### config.mk
export PLATFORM = ihp-sg13g2
export DESIGN_NAME = nova_io_tty
export DESIGN_NICKNAME = d
export VERILOG_FILES = /design/src/rtl/nova_io_tty.sv
export SDC_FILE = /design/constraint.sdc
export NUM_CORES = 1
export LEC_CHECK = 0
export BUFFER_PORTS_ARGS = -buffer_cell sg13g2_buf_4
export CORE_MARGIN = 20
export CORE_UTILIZATION = 45
export DETAILED_ROUTE_END_ITERATION = 8
export GPL_ROUTABILITY_DRIVEN = 0
export MAX_ROUTING_LAYER = Metal4
export PLACE_DENSITY = 0.67
export SYNTH_ARGS = -nofsm -noshare
export SYNTH_HDL_FRONTEND = slang
export SYNTH_SLANG_ARGS = --single-unit
export TNS_END_PERCENT = 10
### constraint.sdc
create_clock -name i_clk -period 3.45 [get_ports i_clk]
set_input_delay 0.69 -clock i_clk [delete_from_list [all_inputs] [get_ports i_clk]]
set_output_delay 0.69 -clock i_clk [all_outputs]
set_load 0.03 [all_outputs]
### src/rtl/nova_io_tty.sv
// nova_io_tty: Nova teletype device on the programmed-I/O bus with an 8N1 transmitter at TTO_CODE.
// Optional receiver at TTI_CODE is built when NOVA_TTY_RX_EN is defined.
module nova_io_tty #(
    parameter logic [5:0] TTO_CODE = 6'o11,
    parameter logic [5:0] TTI_CODE = 6'o10,
    parameter int         CLK_DIV  = 434
) (
    input  logic        i_clk,
    input  logic        i_rst,
    input  logic        i_bs_rst,
    input  logic        i_bs_stb,
    input  logic        i_bs_we,
    input  logic [7:0]  i_bs_adr,
    input  logic [15:0] i_bs_dout,
    output logic [15:0] o_bs_din,
    output logic        o_txd,
    input  logic        i_rxd,
    output logic        o_irq
);

    // Buses are declared descending: Nova bit n sits at index 15-n (or 7-n on the address).
    localparam logic [1:0]  FN_A      = 2'b00;
    localparam logic [1:0]  FN_S      = 2'b11;
    localparam logic [1:0]  CTL_START = 2'b01;
    localparam logic [1:0]  CTL_CLEAR = 2'b10;
    localparam logic [15:0] BAUD_LAST = 16'(CLK_DIV - 1);

    // IDLE | line idle, START | start bit, DATA | 8 data bits LSB first, STOP | stop bit
    localparam logic [1:0]  ST_IDLE   = 2'd0;
    localparam logic [1:0]  ST_START  = 2'd1;
    localparam logic [1:0]  ST_DATA   = 2'd2;
    localparam logic [1:0]  ST_STOP   = 2'd3;

    logic [1:0]  w_fn;
    logic [5:0]  w_dev;
    logic [1:0]  w_ctl;
    logic        w_tto_sel;
    logic        w_tto_doa;
    logic        w_tto_start;
    logic        w_tto_clear;
    logic        w_tx_tick;
    logic        w_rx_done;

    logic [1:0]  r_tx_state;
    logic [15:0] r_tx_cnt;
    logic [3:0]  r_tx_idx;
    logic [7:0]  r_tx_shift;
    logic [7:0]  r_tx_hold;
    logic        r_tx_busy;
    logic        r_tx_done;
    logic        r_txd;

    assign w_fn        = i_bs_adr[7:6];
    assign w_dev       = i_bs_adr[5:0];
    assign w_ctl       = i_bs_dout[1:0];
    assign w_tto_sel   = i_bs_stb && (w_dev == TTO_CODE);
    assign w_tto_doa   = w_tto_sel && i_bs_we && (w_fn == FN_A);
    assign w_tto_start = w_tto_sel && i_bs_we && (w_fn == FN_S) && (w_ctl == CTL_START);
    assign w_tto_clear = w_tto_sel && i_bs_we && (w_fn == FN_S) && (w_ctl == CTL_CLEAR);
    assign w_tx_tick   = (r_tx_cnt == 16'd0);

    always_ff @(posedge i_clk or posedge i_rst) begin
        if (i_rst) begin
            r_tx_state <= ST_IDLE;
            r_tx_cnt   <= '0;
            r_tx_idx   <= '0;
            r_tx_shift <= '0;
            r_tx_hold  <= '0;
            r_tx_busy  <= 1'b0;
            r_tx_done  <= 1'b0;
            r_txd      <= 1'b1;
        end else if (i_bs_rst) begin
            r_tx_state <= ST_IDLE;
            r_tx_cnt   <= '0;
            r_tx_idx   <= '0;
            r_tx_shift <= '0;
            r_tx_hold  <= '0;
            r_tx_busy  <= 1'b0;
            r_tx_done  <= 1'b0;
            r_txd      <= 1'b1;
        end else begin
            if (w_tto_doa) begin
                r_tx_hold <= i_bs_dout[7:0];
            end
            if (w_tto_clear) begin
                r_tx_state <= ST_IDLE;
                r_tx_cnt   <= '0;
                r_tx_idx   <= '0;
                r_tx_busy  <= 1'b0;
                r_tx_done  <= 1'b0;
                r_txd      <= 1'b1;
            end else begin
                case (r_tx_state)
                    ST_IDLE: begin
                        if (w_tto_start) begin
                            r_tx_state <= ST_START;
                            r_tx_cnt   <= BAUD_LAST;
                            r_tx_shift <= r_tx_hold;
                            r_tx_busy  <= 1'b1;
                            r_tx_done  <= 1'b0;
                            r_txd      <= 1'b0;
                        end
                    end
                    ST_START: begin
                        if (w_tx_tick) begin
                            r_tx_state <= ST_DATA;
                            r_tx_cnt   <= BAUD_LAST;
                            r_tx_idx   <= '0;
                            r_txd      <= r_tx_shift[0];
                            r_tx_shift <= {1'b0, r_tx_shift[7:1]};
                        end else begin
                            r_tx_cnt <= r_tx_cnt - 16'd1;
                        end
                    end
                    ST_DATA: begin
                        if (w_tx_tick) begin
                            r_tx_cnt <= BAUD_LAST;
                            if (r_tx_idx == 4'd7) begin
                                r_tx_state <= ST_STOP;
                                r_txd      <= 1'b1;
                            end else begin
                                r_tx_idx   <= r_tx_idx + 4'd1;
                                r_txd      <= r_tx_shift[0];
                                r_tx_shift <= {1'b0, r_tx_shift[7:1]};
                            end
                        end else begin
                            r_tx_cnt <= r_tx_cnt - 16'd1;
                        end
                    end
                    default: begin
                        if (w_tx_tick) begin
                            r_tx_state <= ST_IDLE;
                            r_tx_busy  <= 1'b0;
                            r_tx_done  <= 1'b1;
                        end else begin
                            r_tx_cnt <= r_tx_cnt - 16'd1;
                        end
                    end
                endcase
            end
        end
    end

`ifdef NOVA_TTY_RX_EN
    localparam logic [15:0] BAUD_HALF = 16'(CLK_DIV / 2 - 1);

    logic        w_tti_sel;
    logic        w_tti_start;
    logic        w_tti_clear;
    logic        w_rx_fall;
    logic        w_rx_tick;
    logic        w_unused;

    logic        r_rx_s1;
    logic        r_rx_s2;
    logic        r_rx_prev;
    logic [1:0]  r_rx_state;
    logic [15:0] r_rx_cnt;
    logic [3:0]  r_rx_idx;
    logic [7:0]  r_rx_shift;
    logic [7:0]  r_rx_buf;
    logic        r_rx_busy;
    logic        r_rx_done;

    assign w_tti_sel   = i_bs_stb && (w_dev == TTI_CODE);
    assign w_tti_start = w_tti_sel && i_bs_we && (w_fn == FN_S) && (w_ctl == CTL_START);
    assign w_tti_clear = w_tti_sel && i_bs_we && (w_fn == FN_S) && (w_ctl == CTL_CLEAR);
    assign w_rx_fall   = r_rx_prev && !r_rx_s2;
    assign w_rx_tick   = (r_rx_cnt == 16'd0);
    assign w_rx_done   = r_rx_done;
    assign w_unused    = ^i_bs_dout[15:8];

    // Synchroniser powers up at the idle level so reset release never looks like a start bit.
    always_ff @(posedge i_clk or posedge i_rst) begin
        if (i_rst) begin
            r_rx_s1   <= 1'b1;
            r_rx_s2   <= 1'b1;
            r_rx_prev <= 1'b1;
        end else begin
            r_rx_s1   <= i_rxd;
            r_rx_s2   <= r_rx_s1;
            r_rx_prev <= r_rx_s2;
        end
    end

    always_ff @(posedge i_clk or posedge i_rst) begin
        if (i_rst) begin
            r_rx_state <= ST_IDLE;
            r_rx_cnt   <= '0;
            r_rx_idx   <= '0;
            r_rx_shift <= '0;
            r_rx_buf   <= '0;
            r_rx_busy  <= 1'b0;
            r_rx_done  <= 1'b0;
        end else if (i_bs_rst) begin
            r_rx_state <= ST_IDLE;
            r_rx_cnt   <= '0;
            r_rx_idx   <= '0;
            r_rx_shift <= '0;
            r_rx_buf   <= '0;
            r_rx_busy  <= 1'b0;
            r_rx_done  <= 1'b0;
        end else if (w_tti_clear) begin
            r_rx_state <= ST_IDLE;
            r_rx_cnt   <= '0;
            r_rx_idx   <= '0;
            r_rx_busy  <= 1'b0;
            r_rx_done  <= 1'b0;
        end else begin
            if (w_tti_start) begin
                r_rx_busy <= 1'b1;
                r_rx_done <= 1'b0;
            end
            case (r_rx_state)
                ST_IDLE: begin
                    if (r_rx_busy && w_rx_fall) begin
                        r_rx_state <= ST_START;
                        r_rx_cnt   <= BAUD_HALF;
                    end
                end
                ST_START: begin
                    if (w_rx_tick) begin
                        // A start bit that is high again at mid-bit was only a glitch.
                        if (!r_rx_s2) begin
                            r_rx_state <= ST_DATA;
                            r_rx_cnt   <= BAUD_LAST;
                            r_rx_idx   <= '0;
                        end else begin
                            r_rx_state <= ST_IDLE;
                        end
                    end else begin
                        r_rx_cnt <= r_rx_cnt - 16'd1;
                    end
                end
                ST_DATA: begin
                    if (w_rx_tick) begin
                        r_rx_cnt   <= BAUD_LAST;
                        r_rx_shift <= {r_rx_s2, r_rx_shift[7:1]};
                        if (r_rx_idx == 4'd7) begin
                            r_rx_state <= ST_STOP;
                        end else begin
                            r_rx_idx <= r_rx_idx + 4'd1;
                        end
                    end else begin
                        r_rx_cnt <= r_rx_cnt - 16'd1;
                    end
                end
                default: begin
                    if (w_rx_tick) begin
                        r_rx_state <= ST_IDLE;
                        if (r_rx_s2) begin
                            r_rx_buf  <= r_rx_shift;
                            r_rx_busy <= 1'b0;
                            r_rx_done <= 1'b1;
                        end
                    end else begin
                        r_rx_cnt <= r_rx_cnt - 16'd1;
                    end
                end
            endcase
        end
    end

    always_comb begin
        o_bs_din = '0;
        if (i_bs_stb && !i_bs_we) begin
            if (w_dev == TTO_CODE) begin
                if (w_fn == FN_S) begin
                    o_bs_din[15:14] = {r_tx_busy, r_tx_done};
                end
            end else if (w_dev == TTI_CODE) begin
                if (w_fn == FN_S) begin
                    o_bs_din[15:14] = {r_rx_busy, r_rx_done};
                end else if (w_fn == FN_A) begin
                    o_bs_din[7:0] = r_rx_buf;
                end
            end
        end
    end
`else
    logic w_unused;

    assign w_rx_done = 1'b0;
    assign w_unused  = (^i_bs_dout[15:8]) ^ i_rxd ^ (^TTI_CODE);

    always_comb begin
        o_bs_din = '0;
        if (i_bs_stb && !i_bs_we && (w_dev == TTO_CODE) && (w_fn == FN_S)) begin
            o_bs_din[15:14] = {r_tx_busy, r_tx_done};
        end
    end
`endif

    assign o_txd = r_txd;
    assign o_irq = r_tx_done | w_rx_done;

endmodule

# Word level (Yosys, flattened, before mapping)
# Cells that the tools add are included.
# word_totals
register_bits	41
latchBits	0
ramBits	0
mem_bits_ro	0
inputBits	30
output_inout_bits	18
word_cells	100
memories	0
# classes
addsub	2
mul	0
div	0
magnitude_cmp	0
n_eq_ne	19
shifts	0
mux	46
bitwise	0
n_reduce_logical	25
# op_table
operator	count
$mux 16	5
$mux 8	8
$pmux 16 s2	1
$pmux 8 s3	1
$mux 4	5
$ne 4x4->1 const B	5
$logic_not 16->1	1
$mux 2	8
$sub 16x1->16 const B	1
$mux 1	13
$ne 3x3->1 const B	4
$reduce_bool 4->1	3
$logic_and 1x1->1	9
$pmux 4 s2	1
$reduce_and 4->1	2
$eq 2x2->1 const B	3
$eq 6x4->1 const B	1
$pmux 2 s3	1
$reduce_and 6->1	1
$ne 5x4->1 const B	1
$reduce_and 5->1	1
$reduce_bool 5->1	1
$add 4x1->4 const B	1
$eq 2x1->1 const B	2
other kinds (11)	13

# Longest topological paths before layout
# Gate-level depths: netlist of run 1.
# depth
depth_word	9
mapped_depth	9
mapped_depth_nobuf	6

# Least setup slack after synthesis of run 1
# OpenSTA, ideal clock, no wires.
# synth_path
path_kind	input-to-output
from	input i_bs_adr[4]
to	output o_bs_din[14]
t_arrival_ps	1343
required_ps	2760
path_slack_ps	1417
path_stages	4
n_path_buf	0
path_cell_list	nor2_1 > nand4_1 > nor3_1 > and2_1
# synth_via
elab_chain_len	4
# synth_lines
element	line	source
from (decl)	13	input logic [7:0] i_bs_adr,
$eq 6x4->1	288	if (i_bs_stb && !i_bs_we && (w_dev == TTO_CODE) && (w_fn == FN_S)) begin
$logic_and 1x1->1 (2 in a row)	288	
$mux 2	288	
to (decl)	15	output logic [15:0] o_bs_din,
# No other way between the ends.

# Worst setup path after layout of run 1
# layout_path
from	input i_bs_adr[2]
to	output o_bs_din[15]
# Same word-level chain as after synthesis.

==> results of run 1 <==
-- per-stage QoR --
step	total power, mW	worst slack (ps)	util, %	hold slack [ps]
floorplan	0.686	1420	-	259
global placement	0.705	1160	51.1	278
detailed placement	0.705	1150	51.1	278
CTS	0.917	1160	52.9	292
global route	0.943	1070	52.9	303
finish	0.911	1170	52.9	289
-- worst paths after layout --
path	start	endpoint	slack, ps
setup / recovery	i_bs_adr[2]	o_bs_din[15]	1170
hold / removal	r_tx_idx[3]$_DFFE_PP0P_	r_tx_idx[3]$_DFFE_PP0P_	290
setup reg to reg	r_tx_cnt[0]$_DFFE_PP0P_	r_tx_shift[3]$_DFFE_PP0P_	1510
hold reg to reg	r_tx_idx[3]$_DFFE_PP0P_	r_tx_idx[3]$_DFFE_PP0P_	290
max in group asynchronous	i_rst	r_tx_idx[1]$_DFFE_PP0P_	2080
min in group asynchronous	i_rst	o_txd$_DFFE_PP1P_	700
-- layer usage --
layer	vias to the layer above	wire length, um	share of wire (%)
Metal2	927	3540	46
Metal5	-	0	0
Metal1	1113	-	-
Metal4	0	170	2.2
Metal3	34	4030	52
-- critical path: stages --
cell	delay [ps]
buf_4	60
nor2_1	80
nand4_1	330
nor3_1	200
and2_1	130
buf_4	110
-- cells by family after synthesis --
kind of cell	synth area share (%)
other	0.165
XOR/XNOR	0.330
buffers and inverters	7.44
AO/OA/AOI/OAI	15.7
AND/OR/NAND/NOR	26.9
flip-flops	45.7
multiplexers	3.76
-- cell usage after synthesis --
| library cell | n |
|---|---|
| dfrbpq_1 | 41 |
| o21ai_1 | 38 |
| nand2_1 | 32 |
| nor2_1 | 25 |
| inv_1 | 23 |
| buf_1 | 20 |
| and2_1 | 18 |
| a21oi_1 | 15 |
| nand2b_1 | 10 |
| nor3_1 | 9 |
| mux2_1 | 8 |
| nor4_1 | 7 |
| a221oi_1 | 6 |
| and3_1 | 6 |
| a22oi_1 | 5 |
| nand3_1 | 4 |
| or4_1 | 4 |
| a21o_1 | 3 |
| buf_2 | 3 |
| nand3b_1 | 3 |
| nand4_1 | 3 |
| nor2b_1 | 3 |
| a21oi_2 | 2 |
| buf_4 | 2 |
| and4_1 | 1 |
| mux2_2 | 1 |
| nor2_2 | 1 |
| nor3_2 | 1 |
| nor4_2 | 1 |
| or2_1 | 1 |
| or3_2 | 1 |
| tielo | 1 |
| xnor2_1 | 1 |
-- power groups by stage --
stage / Sequential [mW] / Combinational, mW / Clock [mW]
2_1_floorplan: 0.652 / 0.0340 / 0
3_3_place_gp: 0.652 / 0.0528 / 0
3_5_place_dp: 0.652 / 0.0531 / 0
4_1_cts: 0.643 / 0.0532 / 0.220
5_1_grt: 0.643 / 0.0588 / 0.242
6_report: 0.644 / 0.0538 / 0.214
-- state kept, by name, summed over array words and instances, names as in the netlist --
register / cells
r_tx_idx: 4
r_tx_state: 2
r_tx_hold: 8
r_tx_cnt: 16
r_tx_busy: 1
r_tx_done: 1
o_txd: 1
r_tx_shift: 8
-- area by class of cell --
cell class	instances	area, um^2
Inverter	23	125
Clock buffer	9	131
Fill cell	539	4380
Timing Repair Buffer	40	464
Tie cell	14	102
Clock inverter	7	38.1
Sequential cell	41	2010
Multi-Input combinational cell	209	2050
==> results.sh, run 1 <==
export IMPL_port_buffers=24
export IMPL_globalRoute_busiestLayer="Metal2"
export IMPL_seq_area_frac_synth_pct=45.7
export IMPL_area_growth_synth_to_final_pct=12.0
export IMPL_setup_tns_ps=0
export IMPL_fin_crit_sh_pct=66.1
export IMPL_worstSetupStartpointType="input pin"
export IMPL_ctsResizeCount=0
export IMPL_holdPathStages=1
export IMPL_grt_util_all_layers_pct=8.10
export IMPL_drv_fanout=0
export IMPL_crit_fanout=6
export IMPL_cap_violations=0
export IMPL_cp_arrival_ps=1590
export IMPL_grt_start_max_net_pins=9
export IMPL_report_final_slew_viol_count=0
export IMPL_mostFrequentLayoutCell="dfrbpq_1"
export IMPL_htreeDepth=3
export IMPL_root_buffer="buf_4"
export IMPL_placedCellCount=327
export IMPL_synth_top_area_cell="dfrbpq_1"
export IMPL_via_count=2074
export IMPL_dpl_cell_area_um2=4750
export IMPL_status="complete, no violations"
export IMPL_wire_per_inst_um=22.6
export IMPL_fin_cells=343
export IMPL_fp_dieH_um=139
export IMPL_powerDensity_nw_per_um2=185
export IMPL_end_kind="output port"
export IMPL_path_class="input pin to output port"
export IMPL_nets=368
export IMPL_start_util_pct=47.2
export IMPL_cts_sinks=41
export IMPL_grt_pass1_vias=2177
export IMPL_rows=25
export IMPL_die_w_um=139
export IMPL_setup_viol=0
export IMPL_worstMarginPinSlew_ps=481
export IMPL_p_comb_share_pct=5.9
export IMPL_hold_viol_final=0
export IMPL_p_sw_uw=148
export IMPL_finalCriticalPeriod_ps=2280
export IMPL_hpwl_um=6090
export IMPL_clk_pin_slew_ps=40
export IMPL_routed_wl_um=7740
export IMPL_clkLatencyLatePin_ps=230
export IMPL_netlist_instances=299
export IMPL_synth_cell_type_count=33
export IMPL_yosysTopAreaCellShare_pct=45.7
export IMPL_grt_use_metal2_pct=12.9
export IMPL_drc=0
export IMPL_yosysWarnings=1
export IMPL_ir_worst_vdd_mv=1.38
export IMPL_max_freq_mhz=438
export IMPL_grt_util_metal4_pct=0
export IMPL_ant_nets=0
export IMPL_dieArea_um2=19300
export IMPL_grt_first_pass_wirelength_um=12700
export IMPL_io_pins=48
export IMPL_slew_headroom_pct=80.8
export IMPL_cp_required_ps=2760
export IMPL_internal_power_uw=763
export IMPL_design_core_area_um2=9300
export IMPL_hold_path_class="register to register"
export IMPL_vias_per_cell=6.05
export IMPL_cts_buffers=9
export IMPL_postCtsSetupBuffers=0
export IMPL_overflow=0
export IMPL_first_pass_iters=4
export IMPL_finish_instance_area_um2=4920
export IMPL_antenna_found_initial=0
export IMPL_taps=0
export IMPL_layout_common_cells="dfrbpq_1, o21ai_1, buf_4"
export IMPL_drive_gt1_share_pct=11.7
export IMPL_hold_buffers=0
export IMPL_tritoncts="done"
export IMPL_ys_seq_elements=41
export IMPL_p_leak_nw=295
export IMPL_swShare_pct=16.3
export IMPL_reg2regPathDepth=6
export IMPL_grt_setup_unrepaired="no"
export IMPL_clock_skew_final_ps=4.59
export IMPL_p_seq_share_pct=70.6
export IMPL_grt_metal3_usage_pct=10.6
export IMPL_synth_area_um2=4390
export IMPL_synth_area_leaders="dfrbpq_1, o21ai_1, nand2_1"
export IMPL_antennaDiodeCount=0
export IMPL_avgSynthCellArea_um2=14.7
export IMPL_pwr_share_clk_pct=23.5
export IMPL_cts_buffer_depth=2
export IMPL_drt_iter0_drc=83
No activity file was read; power rests on OpenSTA's default activity.
==> run 2, diff against run 1 <==
--- a/config.mk
+++ b/config.mk
@@ -11,7 +11,7 @@
 export DETAILED_ROUTE_END_ITERATION = 8
 export GPL_ROUTABILITY_DRIVEN = 0
 export MAX_ROUTING_LAYER = Metal4
-export PLACE_DENSITY = 0.67
+export PLACE_DENSITY = 0.7
 export SYNTH_ARGS = -nofsm -noshare
 export SYNTH_HDL_FRONTEND = slang
 export SYNTH_SLANG_ARGS = --single-unit
==> constraint.sdc (replaced) <==
create_clock -name i_clk -period 2 [get_ports i_clk]
set_input_delay 0.4 -clock i_clk [delete_from_list [all_inputs] [get_ports i_clk]]
set_output_delay 0.4 -clock i_clk [all_outputs]
set_load 0.03 [all_outputs]
==> results.sh, run 2 (same netlist as run 1, synthesis figures left out) <==
export IMPL_status="complete, no violations"
export IMPL_overflow=0
export IMPL_drc=0
export IMPL_tritoncts="done"
export IMPL_max_freq_mhz=605
export IMPL_crit_path_end="o_bs_din[14]"
export IMPL_largest_register="r_tx_cnt"
export IMPL_worstMarginPinSlew_ps=288
export IMPL_ctsResizeCount=0
export IMPL_cts_buffer_depth=2
export IMPL_cp_required_ps=1600
export IMPL_setup_tns_ps=0
export IMPL_finalPower_mw=1.57
export IMPL_fp_dieH_um=139
export IMPL_layout_common_cells="dfrbpq_1, o21ai_1, buf_4"
export IMPL_first_pass_iters=4
export IMPL_largest_reg_flops=16
export IMPL_taps=0
export IMPL_hpwl_um=6320
export IMPL_antennaDiodeCount=0
export IMPL_path_class="input pin to output port"
export IMPL_clk_pin_slew_ps=40
export IMPL_worst_path_buf_inv=2
export IMPL_path_cells="buf_4 -> and2_1 -> nand4_1 -> nor3_1 -> and2_1 -> buf_4"
export IMPL_finalCriticalPeriod_ps=1650
export IMPL_clock_skew_final_ps=7.13
export IMPL_grt_util_all_layers_pct=8.21
export IMPL_r2r_slack_ps=420
export IMPL_placedCellCount=334
export IMPL_rows=25
export IMPL_wire_per_inst_um=22.9
export IMPL_worstSetupStartpointType="input pin"
export IMPL_p_comb_share_pct=6.0
export IMPL_design_core_area_um2=9300
export IMPL_cap_violations=0
export IMPL_path_delay_family="simple AND/OR/NAND/NOR gates"
export IMPL_dieArea_um2=19300
export IMPL_cp_slowest_cell="nand4_1"
export IMPL_max_stage_delay_ps=250
export IMPL_cts_sinks=41
export IMPL_area_growth_synth_to_final_pct=13.2
export IMPL_p_leak_nw=289
export IMPL_antenna_found_initial=0
export IMPL_swShare_pct=16.2
export IMPL_postCtsSetupBuffers=0
export IMPL_cts_buffers=9
export IMPL_end_kind="output port"
export IMPL_cp_depth=6
export IMPL_grt_start_max_net_pins=9
export IMPL_mostFrequentLayoutCell="dfrbpq_1"
export IMPL_r2r_end="r_tx_shift[5]$_DFFE_PP0P_"
export IMPL_report_final_slew_viol_count=0
export IMPL_hold_viol_final=0
export IMPL_routed_wl_um=8020
export IMPL_setup_viol=0
export IMPL_p_seq_share_pct=70.6
export IMPL_hold_buffers=0
export IMPL_p_sw_uw=255
export IMPL_drive_gt1_share_pct=11.7
export IMPL_grt_setup_unrepaired="no"
export IMPL_drv_fanout=0
export IMPL_ant_nets=0
export IMPL_reg_top3="r_tx_cnt x16, r_tx_hold x8, r_tx_shift x8"
export IMPL_pwr_share_clk_pct=23.4
export IMPL_ir_worst_vdd_mv=5.65
export IMPL_start_util_pct=47.2
export IMPL_drt_iter0_drc=66
export IMPL_port_buffers=24
export IMPL_hold_path_class="register to register"
export IMPL_die_w_um=139
export IMPL_crit_fanout=5
export IMPL_grt_pass1_vias=2218
export IMPL_clkLatencyLatePin_ps=230
export IMPL_startpoint="i_bs_adr[0]"
export IMPL_slew_headroom_pct=88.5
export IMPL_holdPathStages=1
export IMPL_vias_per_cell=6.01
export IMPL_fin_cells=350
export IMPL_fin_crit_sh_pct=82.7
export IMPL_nets=375
export IMPL_regArea_um2=2010
export IMPL_cp_arrival_ps=1250
export IMPL_io_pins=48
export IMPL_grt_first_pass_wirelength_um=12900
export IMPL_reg2regPathDepth=7
export IMPL_reg2reg_from="r_tx_cnt[0]$_DFFE_PP0P_"
export IMPL_via_count=2102
export IMPL_fill_cells=550
export IMPL_powerDensity_nw_per_um2=316
export IMPL_multiInputGateArea_um2=2050
export IMPL_root_buffer="buf_4"
export IMPL_internal_power_mw=1.32
export IMPL_htreeDepth=3
## run 2: through the flow
step | setup WS [ps] | hold slack, ps | utilization, % | instance area [um^2]
after floorplan | 533 | 259 | - | 4490
after CTS | 338 | 286 | 53.5 | 4970
after detailed placement | 219 | 273 | 51.6 | 4800
after global routing | 236 | 297 | 53.5 | 4970
final | 347 | 285 | 53.5 | 4970
after global placement | 242 | 268 | 51.6 | 4800
## run 2: worst min path at each step
stage,from,endpoint,slack (ps)
floorplan,r_tx_cnt[15]$_DFFE_PP0P_,r_tx_cnt[15]$_DFFE_PP0P_,260
global placement,r_tx_cnt[15]$_DFFE_PP0P_,r_tx_cnt[15]$_DFFE_PP0P_,270
detailed placement,r_tx_cnt[15]$_DFFE_PP0P_,r_tx_cnt[15]$_DFFE_PP0P_,270
CTS,r_tx_cnt[15]$_DFFE_PP0P_,r_tx_cnt[15]$_DFFE_PP0P_,290
global route,i_bs_rst,r_tx_shift[7]$_DFFE_PP0P_,300
finish,r_tx_cnt[15]$_DFFE_PP0P_,r_tx_cnt[15]$_DFFE_PP0P_,290
## run 2: power groups by stage
| stage | combinational [mW] | clock, mW | sequential, mW |
|---|---|---|---|
| after floorplan | 0.0587 | 0 | 1.13 |
| after detailed placement | 0.0929 | 0 | 1.12 |
| final | 0.0943 | 0.367 | 1.11 |
| after global placement | 0.0913 | 0 | 1.12 |
| after global routing | 0.104 | 0.406 | 1.11 |
| after CTS | 0.0931 | 0.379 | 1.11 |
## run 2: layout make-up
type	count	share of cell area, %
Inverter	23	2.52
Timing Repair Buffer	47	10.4
Tie cell	14	2.04
Clock buffer	9	2.63
Sequential cell	41	40.4
Clock inverter	7	0.766
Multi-Input combinational cell	209	41.2
## run 2: worst reg2reg max path, delay by kind of cell (launching register included)
kind | cells | stage delay, ps
and+or+nand+nor | 3 | 660
DFF | 1 | 240
buffers and inverters | 1 | 190
AOI/OAI and AO/OA | 3 | 360
## run 2: routing by layer
layer	vias to the layer above	global-route usage, %	routed length (um)
Metal1	1130	-	-
Metal2	939	13.4	3810
Metal3	33	10.5	3980
Metal4	0	0	232
Metal5	-	-	0
==> run 3, diff against run 2 <==
==> constraint.sdc (replaced) <==
create_clock -name i_clk -period 1.5 [get_ports i_clk]
set_input_delay 0.3 -clock i_clk [delete_from_list [all_inputs] [get_ports i_clk]]
set_output_delay 0.3 -clock i_clk [all_outputs]
set_load 0.03 [all_outputs]
==> results.sh, run 3 (same netlist as run 1, synthesis figures left out) <==
export IMPL_nets=392
export IMPL_internal_power_mw=1.76
export IMPL_mostFrequentLayoutCell="dfrbpq_1"
export IMPL_vias_per_cell=6.01
export IMPL_grt_first_pass_wirelength_um=13300
export IMPL_cap_violations=0
export IMPL_via_count=2205
export IMPL_finalCriticalPeriod_ps=1430
export IMPL_clk_pin_slew_ps=50
export IMPL_design_core_area_um2=9300
export IMPL_clkLatencyLatePin_ps=230
export IMPL_tritoncts="done"
export IMPL_clock_skew_final_ps=10.8
export IMPL_grt_pass1_vias=2235
export IMPL_ant_nets=0
export IMPL_root_buffer="buf_4"
export IMPL_p_leak_nw=281
export IMPL_reg_top3="r_tx_cnt x16, r_tx_hold x8, r_tx_shift x8"
export IMPL_reg2regPathDepth=8
export IMPL_crit_path_end="r_tx_shift[6]$_DFFE_PP0P_"
export IMPL_cp_depth=8
export IMPL_routed_wl_um=8240
export IMPL_path_delay_family="simple AND/OR/NAND/NOR gates"
export IMPL_grt_util_all_layers_pct=8.52
export IMPL_hpwl_um=6540
export IMPL_worstMarginPinSlew_ps=266
export IMPL_setup_viol=0
export IMPL_wire_per_inst_um=22.5
export IMPL_cp_slowest_cell="dfrbpq_1"
export IMPL_die_w_um=139
export IMPL_path_class="register to register"
export IMPL_cp_arrival_ps=1540
export IMPL_final_util_pct=55.2
export IMPL_powerDensity_nw_per_um2=410
export IMPL_crit_fanout=7
export IMPL_r2r_end="r_tx_shift[6]$_DFFE_PP0P_"
export IMPL_setup_tns_ps=0
export IMPL_ir_worst_vdd_mv=4.09
export IMPL_max_freq_mhz=700
export IMPL_overflow=0
export IMPL_status="complete, no violations"
export IMPL_cp_required_ps=1620
export IMPL_cts_sinks=41
export IMPL_p_sw_uw=345
export IMPL_drive_gt1_share_pct=13.9
export IMPL_rows=25
export IMPL_cts_buffers=9
export IMPL_largest_register="r_tx_cnt"
export IMPL_grt_start_max_net_pins=9
export IMPL_r2r_slack_ps=70
export IMPL_path_cells="nor4_2 -> nand3_1 -> buf_4 -> nor3_2 -> a21oi_2 -> a221oi_1 -> buf_2 -> o21ai_1"
export IMPL_io_pins=48
export IMPL_start_util_pct=47.2
export IMPL_p_seq_share_pct=70.3
export IMPL_slew_headroom_pct=89.4
export IMPL_htreeDepth=3
export IMPL_area_growth_synth_to_final_pct=16.9
export IMPL_first_pass_iters=4
export IMPL_hold_path_class="input pin to register"
export IMPL_cts_buffer_depth=2
export IMPL_antenna_found_initial=0
export IMPL_report_final_slew_viol_count=0
export IMPL_dieArea_um2=19300
export IMPL_end_kind="register"
export IMPL_p_comb_share_pct=6.3
export IMPL_whs_ps=214
export IMPL_max_stage_delay_ps=210
export IMPL_layout_common_cells="dfrbpq_1, o21ai_1, buf_4"
export IMPL_drv_fanout=0
export IMPL_worstSetupStartpointType="register"
export IMPL_fp_dieH_um=139
export IMPL_taps=0
export IMPL_swShare_pct=16.4
export IMPL_drt_iter0_drc=92
export IMPL_pwr_share_clk_pct=23.4
export IMPL_fin_crit_sh_pct=95.2
export IMPL_hold_viol_final=0
export IMPL_port_buffers=24
export IMPL_reg2reg_from="r_tx_cnt[1]$_DFFE_PP0P_"
export IMPL_worst_path_buf_inv=2
export IMPL_largest_reg_flops=16
export IMPL_drc=0
export IMPL_antennaDiodeCount=0
export IMPL_startpoint="r_tx_cnt[1]$_DFFE_PP0P_"
-- run 3: worst min path at each step --
stage	start	end	slack (ps)	cells after the start
6_report	i_bs_rst	r_tx_shift[7]$_DFFE_PP0P_	210	2
5_1_grt	i_bs_rst	r_tx_shift[7]$_DFFE_PP0P_	200	2
4_1_cts	i_bs_rst	r_tx_shift[7]$_DFFE_PP0P_	200	2
3_5_place_dp	r_tx_cnt[15]$_DFFE_PP0P_	r_tx_cnt[15]$_DFFE_PP0P_	270	1
3_3_place_gp	r_tx_cnt[15]$_DFFE_PP0P_	r_tx_cnt[15]$_DFFE_PP0P_	270	1
2_1_floorplan	r_tx_cnt[15]$_DFFE_PP0P_	r_tx_cnt[15]$_DFFE_PP0P_	260	1
-- run 3: metal layers --
layer   wire, um  GRT usage, %  share of wire (%)  vias to the layer above
Metal1         -             -                  -                     1164
Metal2      3970          14.5                 48                      990
Metal3      3990          10.4                 48                       51
Metal4       280             0                3.4                        0
Metal5         0             -                  0                        -
-- run 3: through the flow --
| step | std cells | setup WS [ps] | power, mW | cell area, um^2 |
|---|---|---|---|---|
| floorplan | 312 | 62.5 | 1.58 | 4490 |
| global placement | 350 | 28.7 | 1.63 | 4930 |
| detailed placement | 350 | 0.556 | 1.63 | 4930 |
| CTS | 366 | 52.6 | 2.12 | 5090 |
| global route | 367 | -18.3 | 2.17 | 5130 |
| finish | 367 | 72.4 | 2.11 | 5130 |
-- run 3: what timing repair did --
item / 4_1_cts / 5_1_grt
endpoints found under the setup margin: 0 / 28
gates resized for setup: 0 / 5
hold endpoints to repair: 0 / 0
setup buffers: 0 / 1
hold buffers: 0 / 0
-- run 3: power groups by stage --
stage	combinational, mW	clock (mW)	sequential (mW)
after global routing	0.144	0.547	1.48
after global placement	0.126	0	1.50
after floorplan	0.0782	0	1.50
after detailed placement	0.127	0	1.50
after CTS	0.128	0.509	1.48
final	0.132	0.492	1.48
-- run 3: cell type report --
class | count | area (um^2)
Sequential cell | 41 | 2010
Fill cell | 536 | 4160
Tie cell | 14 | 102
Multi-Input combinational cell | 209 | 2070
Clock buffer | 9 | 131
Inverter | 23 | 125
Timing Repair Buffer | 64 | 659
Clock inverter | 7 | 38.1
-- run 3: worst reg2reg max path, stage by stage (launching register included) --
cell and delay [ps]:
dfrbpq_1 210, nor4_2 200, nand3_1 120, buf_4 110
nor3_2 160, a21oi_2 100, a221oi_1 180, buf_2 170
o21ai_1 80
